==> config.mk <==
export PLATFORM = asap7
export DESIGN_NAME = vga_screen_scan_flat
export DESIGN_NICKNAME = d
export VERILOG_FILES = /design/src/rtl/vga_screen_scan_if.sv /design/src/rtl/vga_screen_scan.sv /design/src/flat_wrapper.sv
export SDC_FILE = /design/constraint.sdc
export NUM_CORES = 1
export LEC_CHECK = 0
export BUFFER_PORTS_ARGS = -buffer_cell BUFx4_ASAP7_75t_R
export CAP_MARGIN = 10
export CORE_MARGIN = 1.5
export CORE_UTILIZATION = 40
export CORNER = WC
export DETAILED_ROUTE_END_ITERATION = 16
export PLACE_DENSITY = 0.6
export SETUP_SLACK_MARGIN = 50.0
export SLEW_MARGIN = 10
export SYNTH_ARGS = -nofsm -noshare
export SYNTH_HDL_FRONTEND = slang
export SYNTH_SLANG_ARGS = --single-unit
==> constraint.sdc <==
# times in ps, capacitances in fF
create_clock -name clk -period 540 [get_ports clk]
set_input_delay 27 -clock clk [delete_from_list [all_inputs] [get_ports clk]]
set_output_delay 27 -clock clk [all_outputs]
set_load 0.5 [all_outputs]
==> src/rtl/vga_screen_scan_if.sv <==
// Frame-buffer read port and VGA pin bundle between the scanner and its surroundings.
// The scanner is the master; the RAM/monitor side uses the slave view.
interface vga_screen_scan_if;
  logic [10:0] rd_addr;
  logic [7:0]  rd_data;
  logic        hsync;
  logic        vsync;
  logic [2:0]  rgb;
  logic        frame_start;

  modport master (
    output rd_addr, hsync, vsync, rgb, frame_start,
    input  rd_data
  );

  modport slave (
    input  rd_addr, hsync, vsync, rgb, frame_start,
    output rd_data
  );
endinterface

==> src/rtl/vga_screen_scan.sv <==
// 640x480@60 scanner showing a 128x128 monochrome frame buffer in a fixed window.
// Three-stage pipeline: counters -> address/flags -> RAM data -> registered pins.
module vga_screen_scan #(
  parameter int unsigned H_SYNC   = 96,
  parameter int unsigned H_BACK   = 48,
  parameter int unsigned H_ACTIVE = 640,
  parameter int unsigned H_FRONT  = 16,
  parameter int unsigned V_SYNC   = 2,
  parameter int unsigned V_BACK   = 33,
  parameter int unsigned V_ACTIVE = 480,
  parameter int unsigned V_FRONT  = 10,
  parameter int unsigned WIN_X    = 256,
  parameter int unsigned WIN_Y    = 176,
  parameter logic [2:0]  FG       = 3'b111,
  parameter logic [2:0]  BG       = 3'b000
) (
  input  logic               clk,
  input  logic               rst_n,
  vga_screen_scan_if.master  vga
);

  localparam logic [9:0] H_LAST     = 10'(H_SYNC + H_BACK + H_ACTIVE + H_FRONT - 1);
  localparam logic [9:0] V_LAST     = 10'(V_SYNC + V_BACK + V_ACTIVE + V_FRONT - 1);
  localparam logic [9:0] H_SYNC_END = 10'(H_SYNC);
  localparam logic [9:0] V_SYNC_END = 10'(V_SYNC);
  localparam logic [9:0] H_VIS_LO   = 10'(H_SYNC + H_BACK);
  localparam logic [9:0] H_VIS_HI   = 10'(H_SYNC + H_BACK + H_ACTIVE);
  localparam logic [9:0] V_VIS_LO   = 10'(V_SYNC + V_BACK);
  localparam logic [9:0] V_VIS_HI   = 10'(V_SYNC + V_BACK + V_ACTIVE);
  localparam logic [9:0] H_WIN_LO   = 10'(H_SYNC + H_BACK + WIN_X);
  localparam logic [9:0] H_WIN_HI   = 10'(H_SYNC + H_BACK + WIN_X + 128);
  localparam logic [9:0] V_WIN_LO   = 10'(V_SYNC + V_BACK + WIN_Y);
  localparam logic [9:0] V_WIN_HI   = 10'(V_SYNC + V_BACK + WIN_Y + 128);

  logic [9:0] h_cnt, v_cnt;
  logic       h_vis, v_vis, h_win, v_win, in_win, vis, sof;
  logic [6:0] wx, wy;

  logic [2:0] bit_s1, bit_s2;
  logic       win_s1, vis_s1, hs_s1, vs_s1, fs_s1;
  logic       win_s2, vis_s2, hs_s2, vs_s2, fs_s2;
  logic [2:0] pix;

  always_ff @(posedge clk or negedge rst_n) begin
    if (!rst_n) begin
      h_cnt <= '0;
      v_cnt <= '0;
    end else if (h_cnt == H_LAST) begin
      h_cnt <= '0;
      v_cnt <= (v_cnt == V_LAST) ? '0 : v_cnt + 10'd1;
    end else begin
      h_cnt <= h_cnt + 10'd1;
    end
  end

  assign h_vis  = (h_cnt >= H_VIS_LO) && (h_cnt < H_VIS_HI);
  assign v_vis  = (v_cnt >= V_VIS_LO) && (v_cnt < V_VIS_HI);
  assign h_win  = (h_cnt >= H_WIN_LO) && (h_cnt < H_WIN_HI);
  assign v_win  = (v_cnt >= V_WIN_LO) && (v_cnt < V_WIN_HI);
  assign vis    = h_vis && v_vis;
  assign in_win = h_win && v_win;
  assign sof    = (h_cnt == H_VIS_LO) && (v_cnt == V_VIS_LO);
  assign wx     = 7'(h_cnt - H_WIN_LO);
  assign wy     = 7'(v_cnt - V_WIN_LO);

  // Stage 1: address is only updated inside the window so it holds elsewhere.
  always_ff @(posedge clk or negedge rst_n) begin
    if (!rst_n) begin
      vga.rd_addr <= '0;
      bit_s1      <= '0;
      win_s1      <= 1'b0;
      vis_s1      <= 1'b0;
      hs_s1       <= 1'b0;
      vs_s1       <= 1'b0;
      fs_s1       <= 1'b0;
    end else begin
      if (in_win) vga.rd_addr <= {wy, wx[6:3]};
      bit_s1 <= wx[2:0];
      win_s1 <= in_win;
      vis_s1 <= vis;
      hs_s1  <= (h_cnt < H_SYNC_END);
      vs_s1  <= (v_cnt < V_SYNC_END);
      fs_s1  <= sof;
    end
  end

  // Stage 2: flags wait alongside the RAM read latency.
  always_ff @(posedge clk or negedge rst_n) begin
    if (!rst_n) begin
      bit_s2 <= '0;
      win_s2 <= 1'b0;
      vis_s2 <= 1'b0;
      hs_s2  <= 1'b0;
      vs_s2  <= 1'b0;
      fs_s2  <= 1'b0;
    end else begin
      bit_s2 <= bit_s1;
      win_s2 <= win_s1;
      vis_s2 <= vis_s1;
      hs_s2  <= hs_s1;
      vs_s2  <= vs_s1;
      fs_s2  <= fs_s1;
    end
  end

  // LSB of each byte is the leftmost pixel.
  always_comb begin
    pix = 3'b000;
    if (vis_s2) pix = (win_s2 && vga.rd_data[bit_s2]) ? FG : BG;
  end

  always_ff @(posedge clk or negedge rst_n) begin
    if (!rst_n) begin
      vga.hsync       <= 1'b1;
      vga.vsync       <= 1'b1;
      vga.rgb         <= 3'b000;
      vga.frame_start <= 1'b0;
    end else begin
      vga.hsync       <= ~hs_s2;
      vga.vsync       <= ~vs_s2;
      vga.rgb         <= pix;
      vga.frame_start <= fs_s2;
    end
  end

endmodule

==> src/flat_wrapper.sv <==
// flat-port wrapper written by rule: the top's interface ports become plain ports
module vga_screen_scan_flat 
#(
  parameter int unsigned H_SYNC   = 96,
  parameter int unsigned H_BACK   = 48,
  parameter int unsigned H_ACTIVE = 640,
  parameter int unsigned H_FRONT  = 16,
  parameter int unsigned V_SYNC   = 2,
  parameter int unsigned V_BACK   = 33,
  parameter int unsigned V_ACTIVE = 480,
  parameter int unsigned V_FRONT  = 10,
  parameter int unsigned WIN_X    = 256,
  parameter int unsigned WIN_Y    = 176,
  parameter logic [2:0]  FG       = 3'b111,
  parameter logic [2:0]  BG       = 3'b000
)
  (clk, rst_n, vga_rd_addr, vga_hsync, vga_vsync, vga_rgb, vga_frame_start, vga_rd_data);
  vga_screen_scan_if vga_i ();
  input  logic clk;
  input  logic rst_n;
  output wire logic [$bits(vga_i.rd_addr)-1:0] vga_rd_addr;
  output wire logic [$bits(vga_i.hsync)-1:0] vga_hsync;
  output wire logic [$bits(vga_i.vsync)-1:0] vga_vsync;
  output wire logic [$bits(vga_i.rgb)-1:0] vga_rgb;
  output wire logic [$bits(vga_i.frame_start)-1:0] vga_frame_start;
  input wire logic [$bits(vga_i.rd_data)-1:0] vga_rd_data;
  assign vga_rd_addr = vga_i.rd_addr;
  assign vga_hsync = vga_i.hsync;
  assign vga_vsync = vga_i.vsync;
  assign vga_rgb = vga_i.rgb;
  assign vga_frame_start = vga_i.frame_start;
  assign vga_i.rd_data = vga_rd_data;
  vga_screen_scan #(.H_SYNC(H_SYNC), .H_BACK(H_BACK), .H_ACTIVE(H_ACTIVE), .H_FRONT(H_FRONT), .V_SYNC(V_SYNC), .V_BACK(V_BACK), .V_ACTIVE(V_ACTIVE), .V_FRONT(V_FRONT), .WIN_X(WIN_X), .WIN_Y(WIN_Y), .FG(FG), .BG(BG)) u_core (.clk(clk), .rst_n(rst_n), .vga(vga_i));
endmodule
==> asap7_excerpts/config.mk <==
# Excerpt of asap7/config.mk
# The design's config.mk overrides what is set with ?=.
export DONT_USE_CELLS          = *x1p*_ASAP7* *xp*_ASAP7*
export DONT_USE_CELLS          += SDF* ICG*
export IO_PLACER_H             ?= M4
export IO_PLACER_V             ?= M5
export MIN_ROUTING_LAYER       ?= M2
export MIN_CLK_ROUTING_LAYER   ?= M4
export MAX_ROUTING_LAYER       ?= M7
==> asap7_excerpts/tech.lef <==
# Excerpt of asap7/lef/asap7_tech_1x_201209.lef
LAYER M2
  TYPE ROUTING ;
  DIRECTION HORIZONTAL ;
  WIDTH 0.018 ;
  PITCH 0.045 0.036 ;
END M2
LAYER M3
  TYPE ROUTING ;
  DIRECTION VERTICAL ;
  PITCH 0.036 ;
  WIDTH 0.018 ;
END M3
LAYER M4
  TYPE ROUTING ;
  DIRECTION HORIZONTAL ;
  PITCH 0.048 ;
  WIDTH 0.024 ;
END M4
LAYER M5
  TYPE ROUTING ;
  DIRECTION VERTICAL ;
  PITCH 0.048 ;
  WIDTH 0.024 ;
END M5
LAYER M6
  TYPE ROUTING ;
  DIRECTION HORIZONTAL ;
  PITCH 0.064 ;
  WIDTH 0.032 ;
END M6
LAYER M7
  TYPE ROUTING ;
  DIRECTION VERTICAL ;
  PITCH 0.064 ;
  WIDTH 0.032 ;
  TYPE ROUTING ;
  DIRECTION VERTICAL ;
END M7
# Excerpt of asap7/lef/asap7sc7p5t_28_R_1x_220121a.lef
SITE asap7sc7p5t
  CLASS CORE ;
  SIZE 0.054 BY 0.270 ;
END asap7sc7p5t
==> asap7_excerpts/setRC.tcl <==
# Excerpt of asap7/setRC.tcl
# kohm/um and fF/um, for estimates until the routed wires are extracted.
set_layer_rc -layer M2 -resistance 4.62311E-02 -capacitance 1.84542E-01
set_layer_rc -layer M3 -resistance 3.63251E-02 -capacitance 1.53955E-01
set_layer_rc -layer M4 -resistance 2.03083E-02 -capacitance 1.89434E-01
set_layer_rc -layer M5 -resistance 1.93005E-02 -capacitance 1.71593E-01
set_layer_rc -layer M6 -resistance 1.18619E-02 -capacitance 1.76146E-01
set_layer_rc -layer M7 -resistance 1.25311E-02 -capacitance 1.47030E-01
set_wire_rc -signal -resistance 3.23151E-02 -capacitance 1.73323E-01
set_wire_rc -clock -resistance 5.13971E-02 -capacitance 1.44549E-01
==> asap7_excerpts/cells.lib <==
/* Parts of the Liberty data used for synthesis and timing (excerpt, values as in the source).
   Cells: for some kinds of gate, the type with the most instances after synthesis of the first run.
   Some cells of the worst setup path after synthesis of the first run are included. Some of that
   path's arcs have their delay table, with only the index points near the path's slews and loads.
   Where several tables fit an arc's edges, the slowest sets its delay; tables that set no delay on
   this path are left out. Units and nominal conditions, the same in each file, are given once.
   Other cells, attributes and tables are omitted. */
/* asap7/lib/NLDM/asap7sc7p5t_AO_RVT_SS_nldm_211120.lib.gz */
library (asap7sc7p5t_AO_RVT_SS_nldm_211120) {
  delay_model : table_lookup;
  capacitive_load_unit (1,ff);
  leakage_power_unit : "1pW";
  time_unit : "1ps";
  voltage_unit : "1V";
  input_threshold_pct_fall : 50;
  input_threshold_pct_rise : 50;
  nom_temperature : 100;
  nom_voltage : 0.63;
  output_threshold_pct_fall : 50;
  output_threshold_pct_rise : 50;
  slew_lower_threshold_pct_fall : 10;
  slew_lower_threshold_pct_rise : 10;
  slew_upper_threshold_pct_fall : 90;
  slew_upper_threshold_pct_rise : 90;
  operating_conditions (PVT_0P63V_100C) {
    process : 1;
    temperature : 100;
    voltage : 0.63;
  }
  cell (AO21x1_ASAP7_75t_R) {
    area : 0.08748;
    leakage_power () {
      value : 1595.57;
    }
    pin (Y) {
      direction : output;
      function : "(A1 * A2) + (B)";
    }
    pin (A1) {
      direction : input;
      capacitance : 0.514506;
    }
    pin (A2) {
      direction : input;
      capacitance : 0.528252;
    }
    pin (B) {
      direction : input;
      capacitance : 0.529141;
    }
  }
}
/* asap7/lib/NLDM/asap7sc7p5t_INVBUF_RVT_SS_nldm_220122.lib.gz */
library (asap7sc7p5t_INVBUF_RVT_SS_nldm_211120) {
  lu_table_template (delay_template_7x7_x1) {
    variable_1 : input_net_transition;
    variable_2 : total_output_net_capacitance;
  }
  cell (BUFx2_ASAP7_75t_R) {
    area : 0.0729;
    leakage_power () {
      value : 1885.9;
    }
    pin (Y) {
      direction : output;
      function : "A";
    }
    pin (A) {
      direction : input;
      capacitance : 0.5065;
    }
  }
  cell (BUFx6f_ASAP7_75t_R) {
    area : 0.1458;
    pin (Y) {
      direction : output;
      function : "A";
      timing () {
        related_pin : "A";
        timing_sense : positive_unate;
        timing_type : combinational;
        cell_fall (delay_template_7x7_x1) {
          index_1 ("20, 40, 80");
          index_2 ("2.88, 5.76, 11.52");
          values ( \
            "28.8082, 32.1925, 37.8381", \
            "35.6888, 39.0962, 44.7122", \
            "45.8207, 49.4843, 55.4354" \
          );
        }
      }
    }
    pin (A) {
      direction : input;
      capacitance : 1.11924;
    }
  }
  cell (INVx1_ASAP7_75t_R) {
    area : 0.04374;
    leakage_power () {
      value : 707.158;
    }
    pin (Y) {
      direction : output;
      function : "!A";
    }
    pin (A) {
      direction : input;
      capacitance : 0.578766;
    }
  }
}
/* asap7/lib/NLDM/asap7sc7p5t_OA_RVT_SS_nldm_211120.lib.gz */
library (asap7sc7p5t_OA_RVT_SS_nldm_211120) {
  lu_table_template (delay_template_7x7_x1) {
    variable_1 : input_net_transition;
    variable_2 : total_output_net_capacitance;
  }
  cell (OA21x2_ASAP7_75t_R) {
    area : 0.10206;
    pin (Y) {
      direction : output;
      function : "(A1 * B) + (A2 * B)";
      timing () {
        related_pin : "B";
        timing_sense : positive_unate;
        timing_type : combinational;
        when : "(A1 * !A2)";
        cell_rise (delay_template_7x7_x1) {
          index_1 ("10, 20, 40, 80");
          index_2 ("1.44, 2.88, 5.76");
          values ( \
            "32.7354, 38.5181, 48.6489", \
            "35.238, 41.0318, 51.1656", \
            "40.1875, 45.9779, 56.11", \
            "48.4416, 54.4008, 64.7197" \
          );
        }
      }
    }
    pin (A1) {
      direction : input;
      capacitance : 0.513005;
    }
    pin (A2) {
      direction : input;
      capacitance : 0.542924;
    }
    pin (B) {
      direction : input;
      capacitance : 0.531608;
    }
  }
}
/* asap7/lib/NLDM/asap7sc7p5t_SEQ_RVT_SS_nldm_220123.lib */
library (asap7sc7p5t_SEQ_RVT_SS_nldm_220123) {
  lu_table_template (delay_template_7x7) {
    variable_1 : input_net_transition;
    variable_2 : total_output_net_capacitance;
  }
  cell (DFFASRHQNx1_ASAP7_75t_R) {
    area : 0.37908;
    leakage_power () {
      value : 4004.39;
    }
    pin (QN) {
      direction : output;
      function : "IQN";
      timing () {
        related_pin : "CLK";
        timing_sense : non_unate;
        timing_type : rising_edge;
        cell_fall (delay_template_7x7) {
          index_1 ("5, 10");
          index_2 ("2.88, 5.76");
          values ( \
            "103.894, 124.444", \
            "105.75, 126.286" \
          );
        }
      }
    }
    pin (CLK) {
      direction : input;
      capacitance : 0.433982;
    }
    pin (D) {
      direction : input;
      capacitance : 0.527811;
    }
    pin (RESETN) {
      direction : input;
      capacitance : 0.704025;
    }
    pin (SETN) {
      direction : input;
      capacitance : 1.02641;
    }
    ff (IQN,IQNN) {
      clear : "!SETN";
      clocked_on : "CLK";
      next_state : "!D";
      preset : "!RESETN";
    }
  }
}
/* asap7/lib/NLDM/asap7sc7p5t_SIMPLE_RVT_SS_nldm_211120.lib.gz */
library (asap7sc7p5t_SIMPLE_RVT_SS_nldm_211120) {
  lu_table_template (delay_template_7x7_x1) {
    variable_1 : input_net_transition;
    variable_2 : total_output_net_capacitance;
  }
  cell (OR5x1_ASAP7_75t_R) {
    area : 0.11664;
    pin (Y) {
      direction : output;
      function : "(A) + (B) + (C) + (D) + (E)";
      timing () {
        related_pin : "E";
        timing_sense : positive_unate;
        timing_type : combinational;
        cell_fall (delay_template_7x7_x1) {
          index_1 ("20, 40, 80, 160");
          index_2 ("0.72, 1.44");
          values ( \
            "73.7134, 80.7947", \
            "76.7967, 83.8743", \
            "81.9727, 89.0235", \
            "88.1221, 95.5176" \
          );
        }
      }
    }
    pin (A) {
      direction : input;
      capacitance : 0.483058;
    }
    pin (B) {
      direction : input;
      capacitance : 0.434739;
    }
    pin (C) {
      direction : input;
      capacitance : 0.433194;
    }
    pin (D) {
      direction : input;
      capacitance : 0.434474;
    }
    pin (E) {
      direction : input;
      capacitance : 0.47167;
    }
  }
  cell (XNOR2x1_ASAP7_75t_R) {
    area : 0.17496;
    pin (Y) {
      direction : output;
      function : "(A * B) + (!A * !B)";
      timing () {
        related_pin : "B";
        timing_sense : negative_unate;
        timing_type : combinational;
        when : "!A";
        cell_rise (delay_template_7x7_x1) {
          index_1 ("10, 20, 40, 80");
          index_2 ("0.72, 1.44");
          values ( \
            "16.0648, 20.7886", \
            "18.6137, 23.3377", \
            "22.6811, 28.1263", \
            "28.1517, 34.8393" \
          );
        }
      }
    }
    pin (A) {
      direction : input;
      capacitance : 1.3931;
    }
    pin (B) {
      direction : input;
      capacitance : 1.40192;
    }
  }
}
## Word-level counts from Yosys, hierarchy flattened

Cells that the tools add are included.

- Bits in registers: 53
- Latch bits: 0
- Bits in writable memories: 0
- ROM bits: 0
- Output and inout port bits: 17
- Word-level logic and storage cells: 54
- Memories: 0

- Add/subtract/negate cells: 4
- Multipliers: 0
- Divide/modulo/power cells: 0
- Magnitude comparators: 11
- Equality and inequality tests: 4
- Shift-type cells: 0
- Muxes and demuxes: 6
- Bitwise gates (word level): 2
- Reductions and logical operators: 8

Operator list:

| operator | count |
|---|---|
| $lt 10x10->1 const B | 3 |
| $add 10x1->10 const B | 2 |
| $eq 10x10->1 const B | 2 |
| $ge 10x8->1 const B | 2 |
| $mux 10 | 2 |
| $eq 10x6->1 const B | 1 |
| $eq 10x8->1 const B | 1 |
| $ge 10x6->1 const B | 1 |
| $ge 10x9->1 const B | 1 |
| $lt 10x2->1 const B | 1 |
| $lt 10x7->1 const B | 1 |
| $lt 10x9->1 const B | 1 |
| $logic_and 1x1->1 | 8 |
| $sub 7x5->7 const B | 1 |
| $sub 7x7->7 const B | 1 |
| $mux 3 | 2 |
| $lt 3x4->1 const B | 1 |
| $bmux 1 s3 | 1 |
| $not 1->1 | 2 |
| $mux 1 | 1 |

## Depth between registers and ports, before layout

Gate-level depths: netlist of the first run.

- Depth after elaboration: 5
- Mapped depth: 8
- Depth with buffers taken out: 5

## Worst setup path after synthesis of the first run

OpenSTA, ideal clock, no wires.

- Path type: reg2reg
- Start: reg u_core.h_cnt[0]
- End: reg u_core.v_cnt[9]
- Library setup time: 34.1 ps
- Data arrival time: 437.6 ps
- Required time: 505.9 ps
- Path slack: 68.3 ps
- Stages on the path, launching flop included: 7
- Clock period less this slack: 471.7 ps
- Path through: DFFASRHQNx1 > OR5x1 > BUFx6f > OR5x2 > OR4x1 > XNOR2x1 > OA21x2

- Longest elaborated chain between the ends: 1

RTL lines:

| item | line | source |
|---|---|---|
| from (decl) | vga_screen_scan.sv:35 | `logic [9:0] h_cnt, v_cnt;` |
| from (signal assigned) | vga_screen_scan.sv:52 | `h_cnt <= h_cnt + 10'd1;` |
| $eq 10x10->1 | vga_screen_scan.sv:48 | `end else if (h_cnt == H_LAST) begin` |
| to (signal assigned) | vga_screen_scan.sv:50 | `v_cnt <= (v_cnt == V_LAST) ? '0 : v_cnt + 10'd1;` |
| to (decl) | vga_screen_scan.sv:35 |  |

Every way passes these cells.
A chain may end at the register's enable or synchronous reset.

## Final worst setup path of the first run

- Start: reg u_core.v_cnt[0]
- End: reg u_core.v_cnt[9]

- Longest elaborated chain between the ends: 2
- Elaborated cells between the ends (all ways): 3
- Those cells by class: add/sub (1); eq/ne (1); mux (1)

RTL lines:

| item | line |
|---|---|
| $add 10x1->10 / $eq 10x10->1 (equally long branches) | vga_screen_scan.sv:50 |
| $mux 10 (*) | vga_screen_scan.sv:50 |

Mark *: on every way between the ends. The rest lies on a longest branch, timed or not.

## The excerpt's cells in the synthesized netlist of the first run

Cells by type:

| library cell | count | area (µm²) |
|---|---|---|
| DFFASRHQNx1 | 51 | 19.333 |
| INVx1 | 46 | 2.012 |
| AO21x1 | 12 | 1.050 |
| BUFx2 | 12 | 0.875 |
| OA21x2 | 9 | 0.919 |
| BUFx6f | 2 | 0.292 |
| OR5x1 | 2 | 0.233 |
| XNOR2x1 | 1 | 0.175 |
| other types (25) | 110 | 12.276 |
| all cells | 245 | 37.164 |

## Worst setup path after synthesis of the first run, arc by arc

OpenSTA, ideal clock, no wires.

- Path type: reg2reg
- Launch clock arrival: 0.0 ps

Arcs:

| library cell | timing arc | edge in and out | slew at the input (ps) | fanout | output load (fF) | cell delay (ps) |
|---|---|---|---|---|---|---|
| DFFASRHQNx1 | CLK->QN | rise->fall | 0.0 | 6 | 3.40 | 105.7 |
| OR5x1 | E->Y | fall->fall | 65.0 | 1 | 1.12 | 83.9 |
| BUFx6f | A->Y | fall->fall | 31.1 | 8 | 5.02 | 35.1 |
| OR5x2 | B->Y | fall->fall | 16.2 | 5 | 3.20 | 91.0 |
| OR4x1 | D->Y | fall->fall | 43.0 | 1 | 1.40 | 69.3 |
| XNOR2x1 | B->Y | fall->rise | 30.3 | 1 | 0.53 | 19.4 |
| OA21x2 | B->Y | rise->rise | 26.4 | 1 | 0.53 | 33.2 |

- Data arrival time: 437.6 ps
- Required time: 505.9 ps
- Path slack: 68.3 ps

==> results.toml, run 1 <==
[timing]
tns_ps = 0
clock_skew_ps = 9.95
slew_viol_final = 0
slew_headroom = 0.647
grt_setup_unrepaired = "no"
setup_viol = 0
tightest_slew_ps = 113
timing.final.crit_period_ps = 481
hold_viol_final = 0
fin_crit_sh = 0.890
finalWorstSetupSlack_ps = 59.3
clock.fmax_mhz = 2080

[placement]
post_dp_cell_area_um2 = 42.6
dp_cells = 379
port_buffers = 26
place.gp.congestion = 0.518
place_ws_ps = 42.3
dp_hpwl_um = 442

[clock_tree]
tritoncts = "built"
cts_sinks = 51
cts-root-buf = "BUFx2"
cts_buffers = 5
cts_max_level = 2
clk_pin_slew_ps = 71
clockBufferDepth = 2
clock_latency_ps = 88

[cells_and_area]
final_cell_mix = "51 x DFFASRHQNx1, 51 x TIEHIx1, 46 x INVx1, 26 x BUFx4, 22 x BUFx2"
fillers = 483
diodes = 0
layoutNonFillerInstCount = 395
fin_nets = 334
syn_to_final_growth_pct = 18.6
layout-drive-gt1-share = 0.289
stdcell_area_um2 = 44.1

[synth]
synth-seq-cells = 51
yosys.area.top_type_share = 0.520
synth_adder_area_share = 0
synth_simple_gate_area_frac = 0.162
syn_area_per_cell_um2 = 0.152
synth-compound-area-share = 0.138
synth.yosys.seq_area_share = 0.520
yosysWarnings = 1
netlist_top_cells_area = "DFFASRHQNx1 52%, INVx1 5.4%, XNOR2x2 4.3%"
synth_comb_area_leader = "simple AND/OR/NAND/NOR gates"
synth_cells = 245
synth-xor-area-share = 0.0651
synth_flop_cell = "DFFASRHQNx1"
synth_top_cell_by_area = "DFFASRHQNx1"
synth_cell_types = 33
ys_async_sr_fraction = 1.00
synthesis.area_um2 = 37.2

[grt]
grt_pass1_vias = 2215
grt_overflow_total = 0
grtUsageTotal = 0.0480
grt_max_degree = 50
grt_first_pass_wirelength_um = 1030

[floorplan]
initial_utilization = 0.409
die_area_um2 = 160
design.core.area_um2 = 90.8
die_w_um = 12.6
row_count = 35
dieHeight_um = 12.6
num_io_pins = 27

[detailed_routing]
num_vias = 2254
totalWireLength_um = 604
route.m4.wl_um = 33
wl_per_cell_um = 1.53
wl_m2_um = 249
drt-pass1-iter-count = 3
drc = 0
drtIter0Drc = 43
avgViaCountPerCell = 5.71
dr_wl_m3_um = 309
ant_nets = 0

[power]
ir_drop_mv = 0.847
pwr_density_cell_nw_per_um2 = 2340
power.leakage_uw = 0.514

[critical_path]
required_ps = 610
crit_path_end_kind = "flop"
worstSetupPathType = "flop to flop"
critPathLaunchType = "flop"
path_max_fanout = 7
critical_path_arrival_ps = 551

[status]
status = "complete, no violations"

[hold_path]
hold_class = "input port to async pin"

[job]
cap_violations = 0
-- per-layer routing --
| metal | vias to the layer above | part of all wire | global-route usage |
|---|---|---|---|
| M6 | 0 | 0 | 0 |
| M3 | 76 | 0.51 | 0.0997 |
| M1 | 892 | - | - |
| M4 | 14 | 0.055 | 0.0138 |
| M5 | 0 | 0.020 | 0.0139 |
| M2 | 1272 | 0.41 | 0.106 |
| M7 | - | 0 | 0 |
-- Yosys cell counts (2+ instances only) --
cell,instances
OA21x2,9
XOR2x2,4
OA211x2,7
AOI21x1,10
XNOR2x2,10
OR3x1,11
INVx1,46
BUFx2,12
AND2x2,4
NAND2x1,10
AO21x1,12
BUFx6f,2
AND5x1,5
AND4x1,6
OR5x1,2
OR2x2,3
OAI21x1,7
AND3x1,9
BUFx8,3
BUFx3,2
BUFx5,2
DFFASRHQNx1,51
OR4x1,3
NOR2x1,6
-- final timing paths --
path / slack, ps / startpoint / depth (start not counted) / to
max: 59 / u_core.v_cnt[0] / 5 / u_core.v_cnt[9]
min: 11 / rst_n / 5 / u_core.vga.vsync
max reg2reg: 59 / u_core.v_cnt[0] / 5 / u_core.v_cnt[9]
min reg2reg: 59 / u_core.vs_s1 / 1 / u_core.vs_s2
max in group asynchronous: 458 / rst_n / 5 / u_core.vga.rd_addr[0]
min in group clk: 42 / vga_rd_data[4] / 6 / u_core.vga.rgb[1]
-- worst max-delay path, stage by stage, from the launching register on --
cell and delay [ps]:
DFFASRHQNx1 140, OR5x1 92, OR5x2 106, OR4x1 70, XNOR2x1 20, OA21x2 34
-- through the flow --
step           total power (uW)   util  hold slack (ps)
2_1_floorplan              57.3      -            -15.8
3_3_place_gp               60.4  0.469             62.9
3_5_place_dp               60.4  0.469             64.0
4_1_cts                     105  0.484             8.59
5_1_grt                     108  0.485             9.95
6_report                    103  0.485             10.7
-- cell type report --
type / instances / area, um^2 / area share
Inverter: 46 / 2.01 / 0.0457
Multi-Input combinational cell: 125 / 13.6 / 0.309
Timing Repair Buffer: 44 / 4.07 / 0.0923
Tie cell: 51 / 2.23 / 0.0506
Sequential cell: 51 / 19.3 / 0.439
Clock buffer: 6 / 0.569 / 0.0129
Clock inverter: 2 / 0.175 / 0.00397
Tap cell: 70 / 2.04 / 0.0463
-- kinds of logic (layout without fill, tap and decap cells) --
family / count (synthesis) / count (layout)
AND/OR/NAND/NOR: 63 / 63
XOR/XNOR: 15 / 15
buffers and inverters: 68 / 98
AO/OA/AOI/OAI: 47 / 47
flip-flops: 51 / 51
other: 1 / 51
-- flip-flops by register name, indices dropped and copies added, names as in the netlist --
| name | count |
|---|---|
| u_core.bit_s1 | 3 |
| u_core.vga.vsync | 1 |
| u_core.vga.frame_start | 1 |
| u_core.vs_s1 | 1 |
| u_core.win_s1 | 1 |
| u_core.win_s2 | 1 |
| u_core.vga.rgb | 1 |
| u_core.vga.hsync | 1 |
| u_core.vga.rd_addr | 11 |
| u_core.hs_s2 | 1 |
| u_core.v_cnt | 10 |
| u_core.hs_s1 | 1 |
| u_core.h_cnt | 10 |
| u_core.fs_s1 | 1 |
| u_core.vis_s2 | 1 |
| u_core.vs_s2 | 1 |
| u_core.bit_s2 | 3 |
| u_core.vis_s1 | 1 |
| u_core.fs_s2 | 1 |
-- power by group --
group,internal [uW],leakage [uW],switching [uW]
clock,15.4,0.0118,28.5
combinational,2.01,0.397,4.15
sequential,52.7,0.105,0
-- what timing repair did --
action	4_1_cts	5_1_grt
setup buffers	2	1
hold endpoints to repair	51	0
hold buffers	5	0
setup endpoints to repair	13	2
Note: power is estimated with default switching activity, not from simulation.
==> run 2, diff against run 1 <==
Settings changed: RECOVER_POWER set to 50.
==> run 2 against run 1 <==
  * The run now ends with max-slew violations unresolved
  * Core utilization down 0.11 points
  * Combinational power down 3%
  * Via count up 1.0%
  * Clock-buffer cell count unchanged
  * Register-to-register slack about the same
  * Cell area down 0.23%
  * Maximum frequency about the same
  * Setup slack about the same
  * Total power about the same
  * Critical path type unchanged
  * Critical endpoint unchanged
  * Highest routed layer unchanged
==> results.toml, run 2 (same netlist as run 1, synthesis figures left out) <==
[timing]
clock.fmax_mhz = 2080
tns_ps = 0
finalWorstSetupSlack_ps = 59.3
hold_viol_final = 0
slew_headroom = -0.000275
clock_skew_ps = 10.5
slew_viol_final = 8
grt_setup_unrepaired = "no"
timing.final.crit_period_ps = 481
tightest_slew_ps = 320
setup_viol = 0
fin_crit_sh = 0.890

[power]
power.leakage_uw = 0.511
ir_drop_mv = 0.847
pwr_density_cell_nw_per_um2 = 2350

[critical_path]
critPathLaunchType = "flop"
path_max_fanout = 7
worstSetupPathType = "flop to flop"
crit_path_end_kind = "flop"
required_ps = 611
critical_path_arrival_ps = 551
r2r_slack_ps = 59

[clock_tree]
clock_latency_ps = 89
cts_max_level = 2
cts-root-buf = "BUFx2"
clockBufferDepth = 2
clk_pin_slew_ps = 71
cts_sinks = 51
tritoncts = "built"
cts_buffers = 5

[floorplan]
num_io_pins = 27
dieHeight_um = 12.6
design.core.area_um2 = 90.8
row_count = 35
initial_utilization = 0.409
die_w_um = 12.6
die_area_um2 = 160

[detailed_routing]
drtIter0Drc = 51
drc = 0
ant_nets = 0
num_vias = 2277
wl_per_cell_um = 1.54
totalWireLength_um = 608
avgViaCountPerCell = 5.76
drt-pass1-iter-count = 3

[cells_and_area]
syn_to_final_growth_pct = 18.3
fin_nets = 334
final_cell_mix = "51 x DFFASRHQNx1, 51 x TIEHIx1, 46 x INVx1, 26 x BUFx4, 23 x BUFx2"
diodes = 0
reg_top3 = "u_core.vga.rd_addr x11, u_core.h_cnt x10, u_core.v_cnt x10"
largest_reg_flops = 11
top_register = "u_core.vga.rd_addr"
layout-drive-gt1-share = 0.289

[placement]
place.gp.congestion = 0.518
dp_hpwl_um = 442
place_ws_ps = 42.3
port_buffers = 26

[grt]
grtUsageTotal = 0.0480
grt_max_degree = 50
grt_overflow_total = 0
grt_pass1_vias = 2215
grt_first_pass_wirelength_um = 1030

[job]
cap_violations = 0

[status]
violations = "max-slew violations"
status = "complete, but fails checks"

[hold_path]
hold_class = "input port to async pin"
## run 2: cell count changes in the layout (fill, tap and decap cells not counted)
cell / before / now
BUFx2: 22 / 23
BUFx8: 1 / 0
## run 2: metal layers
| metal | wire (um) | GRT usage | up-vias |
|---|---|---|---|
| M3 | 307 | 0.0997 | 84 |
| M5 | 12 | 0.0139 | 0 |
| M4 | 34 | 0.0138 | 14 |
| M6 | 0 | 0 | 0 |
| M7 | 0 | 0 | - |
| M1 | - | - | 892 |
| M2 | 253 | 0.106 | 1287 |
## run 2: cell type report
cell class | instances | area [um^2]
inverters | 46 | 2.01
flip-flops and latches | 51 | 19.3
multi-input cells | 125 | 13.6
tie cells | 51 | 2.23
well taps | 70 | 2.04
repair buffers | 44 | 3.97
fillers | 482 | 46.9
clock buffers | 6 | 0.569
clock inverters | 2 | 0.175
## run 2: what timing repair did
item,CTS,global route
hold endpoints to repair,51,0
pin swaps,0,0
setup endpoints to repair,13,2
hold buffers,5,0
setup buffers,2,1
## run 2: critical path, stage by stage, from the launching register on
cell	delay, ps
DFFASRHQNx1	140
OR5x1	92
OR5x2	106
OR4x1	70
XNOR2x1	20
OA21x2	34
## run 2: report_power, final
part	switching, uW	total (uW)	internal, uW
sequential	0	52.8	52.7
combinational	4.16	6.38	1.83
clock	28.7	44.1	15.4
total	32.8	103	69.9
## run 2: final timing paths
kind | start | depth (start not counted) | endpoint
max in group asynchronous | rst_n | 5 | u_core.h_cnt[5]
max reg2reg | u_core.v_cnt[0] | 5 | u_core.v_cnt[9]
min in group clk | vga_rd_data[4] | 6 | u_core.vga.rgb[1]
max | u_core.v_cnt[0] | 5 | u_core.v_cnt[9]
min reg2reg | u_core.vs_s1 | 1 | u_core.vs_s2
min | rst_n | 5 | u_core.vga.vsync
## run 2: through the flow
step | instances | area [um^2] | utilization | power, uW | hold slack [ps]
after floorplan | 295 | 39.4 | - | 57.3 | -15.8
after global placement | 379 | 42.6 | 0.469 | 60.4 | 62.9
after detailed placement | 379 | 42.6 | 0.469 | 60.4 | 64.0
after CTS | 394 | 44.0 | 0.484 | 105 | 8.59
after global routing | 395 | 44.0 | 0.484 | 108 | 9.17
final | 395 | 44.0 | 0.484 | 103 | 9.36
==> run 3, diff against run 2 <==
Settings changed: CTS_BUF_LIST set to BUFx8_ASAP7_75t_R.
==> run 3 against run 2 <==
  * The flow still finishes with violations (max-slew violations)
  * Flip-flop and latch count unchanged
  * Largest power group is now the clock network
  * Routed wire length decreased by 2.5%
  * Non-clock buffer count shrank 6
  * Core utilization down 0.11 points
  * Clock power is 27% higher
  * First-iteration DRC count down 29%
==> results.toml, run 3 (same netlist as run 1, synthesis figures left out) <==
[cells_and_area]
layout-drive-gt1-share = 0.276
fillers = 480
seqCellArea_um2 = 19.3
largest_reg_flops = 11
diodes = 0
syn_to_final_growth_pct = 18.0
top_register = "u_core.vga.rd_addr"
final_cell_mix = "51 x DFFASRHQNx1, 51 x TIEHIx1, 46 x INVx1, 25 x BUFx4, 13 x BUFx2"
stdcell_area_um2 = 43.9
reg_top3 = "u_core.vga.rd_addr x11, u_core.h_cnt x10, u_core.v_cnt x10"
multiInputGateArea_um2 = 13.6
fin_nets = 328

[timing]
tns_ps = 0
hold_viol_final = 0
clock_skew_ps = 4.33
slew_viol_final = 52
grt_setup_unrepaired = "no"
setup_viol = 0
clock.fmax_mhz = 2090
tightest_slew_ps = 342
slew_headroom = -0.0693
finalWorstSetupSlack_ps = 61.8
timing.final.crit_period_ps = 478
fin_crit_sh = 0.886

[grt]
grt_pass1_vias = 2175
grt_max_degree = 52
grt_first_pass_wirelength_um = 1010
grt_overflow_total = 0
grtUsageTotal = 0.0467

[detailed_routing]
num_vias = 2267
avgViaCountPerCell = 5.83
totalWireLength_um = 593
drtIter0Drc = 36
drt-pass1-iter-count = 2
wl_per_cell_um = 1.52
ant_nets = 0
drc = 0

[floorplan]
dieHeight_um = 12.6
row_count = 35
die_w_um = 12.6
design.core.area_um2 = 90.8
num_io_pins = 27
die_area_um2 = 160
initial_utilization = 0.409

[critical_path]
crit_slowest_cell = "DFFASRHQNx1"
crit_buf_inv = 0
r2r_end = "u_core.v_cnt[9]"
critical_path_arrival_ps = 522
r2r_slack_ps = 62
regToRegStartpoint = "u_core.v_cnt[0]"
path_max_fanout = 7
worstPathCellList = "OR5x1 > OR5x2 > OR4x1 > XNOR2x1 > OA21x2"
required_ps = 584
worstSetupPathType = "flop to flop"
critPathLaunch = "u_core.v_cnt[0]"
critPathLaunchType = "flop"
crit_path_end_kind = "flop"
crit_family = "simple AND/OR/NAND/NOR gates"
reg2reg_depth = 5
cpPeakStageDelay_ps = 129

[placement]
post_dp_cell_area_um2 = 42.6
port_buffers = 26
dp_hpwl_um = 442
place_ws_ps = 42.3
place.gp.congestion = 0.518

[power]
pwr_density_cell_nw_per_um2 = 2630
total_power_uw = 115
ir_drop_mv = 1.03
power.leakage_uw = 0.512

[clock_tree]
cts-root-buf = "BUFx8"
tritoncts = "built"
clock_latency_ps = 70
clk_pin_slew_ps = 27
cts_sinks = 51
cts_buffers = 5
cts_max_level = 2
clockBufferDepth = 2

[job]
cap_violations = 0

[status]
status = "complete, but fails checks"
violations = "max-slew violations"

[hold_path]
hold_class = "input port to async pin"
-- run 3: cell type report --
| cell class | instances | area share |
|---|---|---|
| multi-input combinational | 125 | 0.311 |
| tap | 70 | 0.0465 |
| tie | 51 | 0.0509 |
| clock inverter | 3 | 0.00532 |
| inverter | 46 | 0.0459 |
| sequential | 51 | 0.441 |
| clock buffer | 5 | 0.0199 |
| timing repair buffer | 38 | 0.0798 |
-- run 3: power by group --
group,total (uW),switching (uW),internal [uW]
clock,56.1,29.4,26.7
sequential,53.2,0,53.1
combinational,5.89,4.02,1.48
-- run 3: repair_timing --
| action | CTS | global route |
|---|---|---|
| hold buffers | 1 | 0 |
| endpoints found under the setup margin | 2 | 2 |
| pin swaps | 0 | 0 |
| gates resized for setup | 1 | 1 |
| hold endpoints to repair | 20 | 0 |
| gates cloned | 0 | 0 |
| setup buffers | 0 | 1 |
-- run 3: how the worst max path moves through the flow --
stage | slack [ps] | cells past startpoint | to
finish | 62 | 5 | u_core.v_cnt[9]
global route | 52 | 5 | u_core.v_cnt[9]
CTS | 59 | 5 | u_core.v_cnt[9]
detailed placement | 42 | 5 | u_core.vga.rd_addr[5]
global placement | 49 | 5 | u_core.vga.rd_addr[5]
floorplan | 68 | 6 | u_core.v_cnt[9]
-- run 3: metal layers --
metal | vias up | share of wire | track usage | wire length [um]
M7 | - | 0 | 0 | 0
M6 | 0 | 0 | 0 | 0
M5 | 0 | 0.017 | 0.0116 | 10
M4 | 13 | 0.062 | 0.0140 | 37
M3 | 96 | 0.51 | 0.0982 | 303
M2 | 1278 | 0.41 | 0.103 | 241
M1 | 880 | - | - | -
-- run 3: metrics by stage --
step	util	hold WS, ps	cells
2_1_floorplan	-	-15.8	295
3_3_place_gp	0.469	62.9	379
3_5_place_dp	0.469	64.0	379
4_1_cts	0.482	21.5	388
5_1_grt	0.483	63.7	389
6_report	0.483	57.6	389
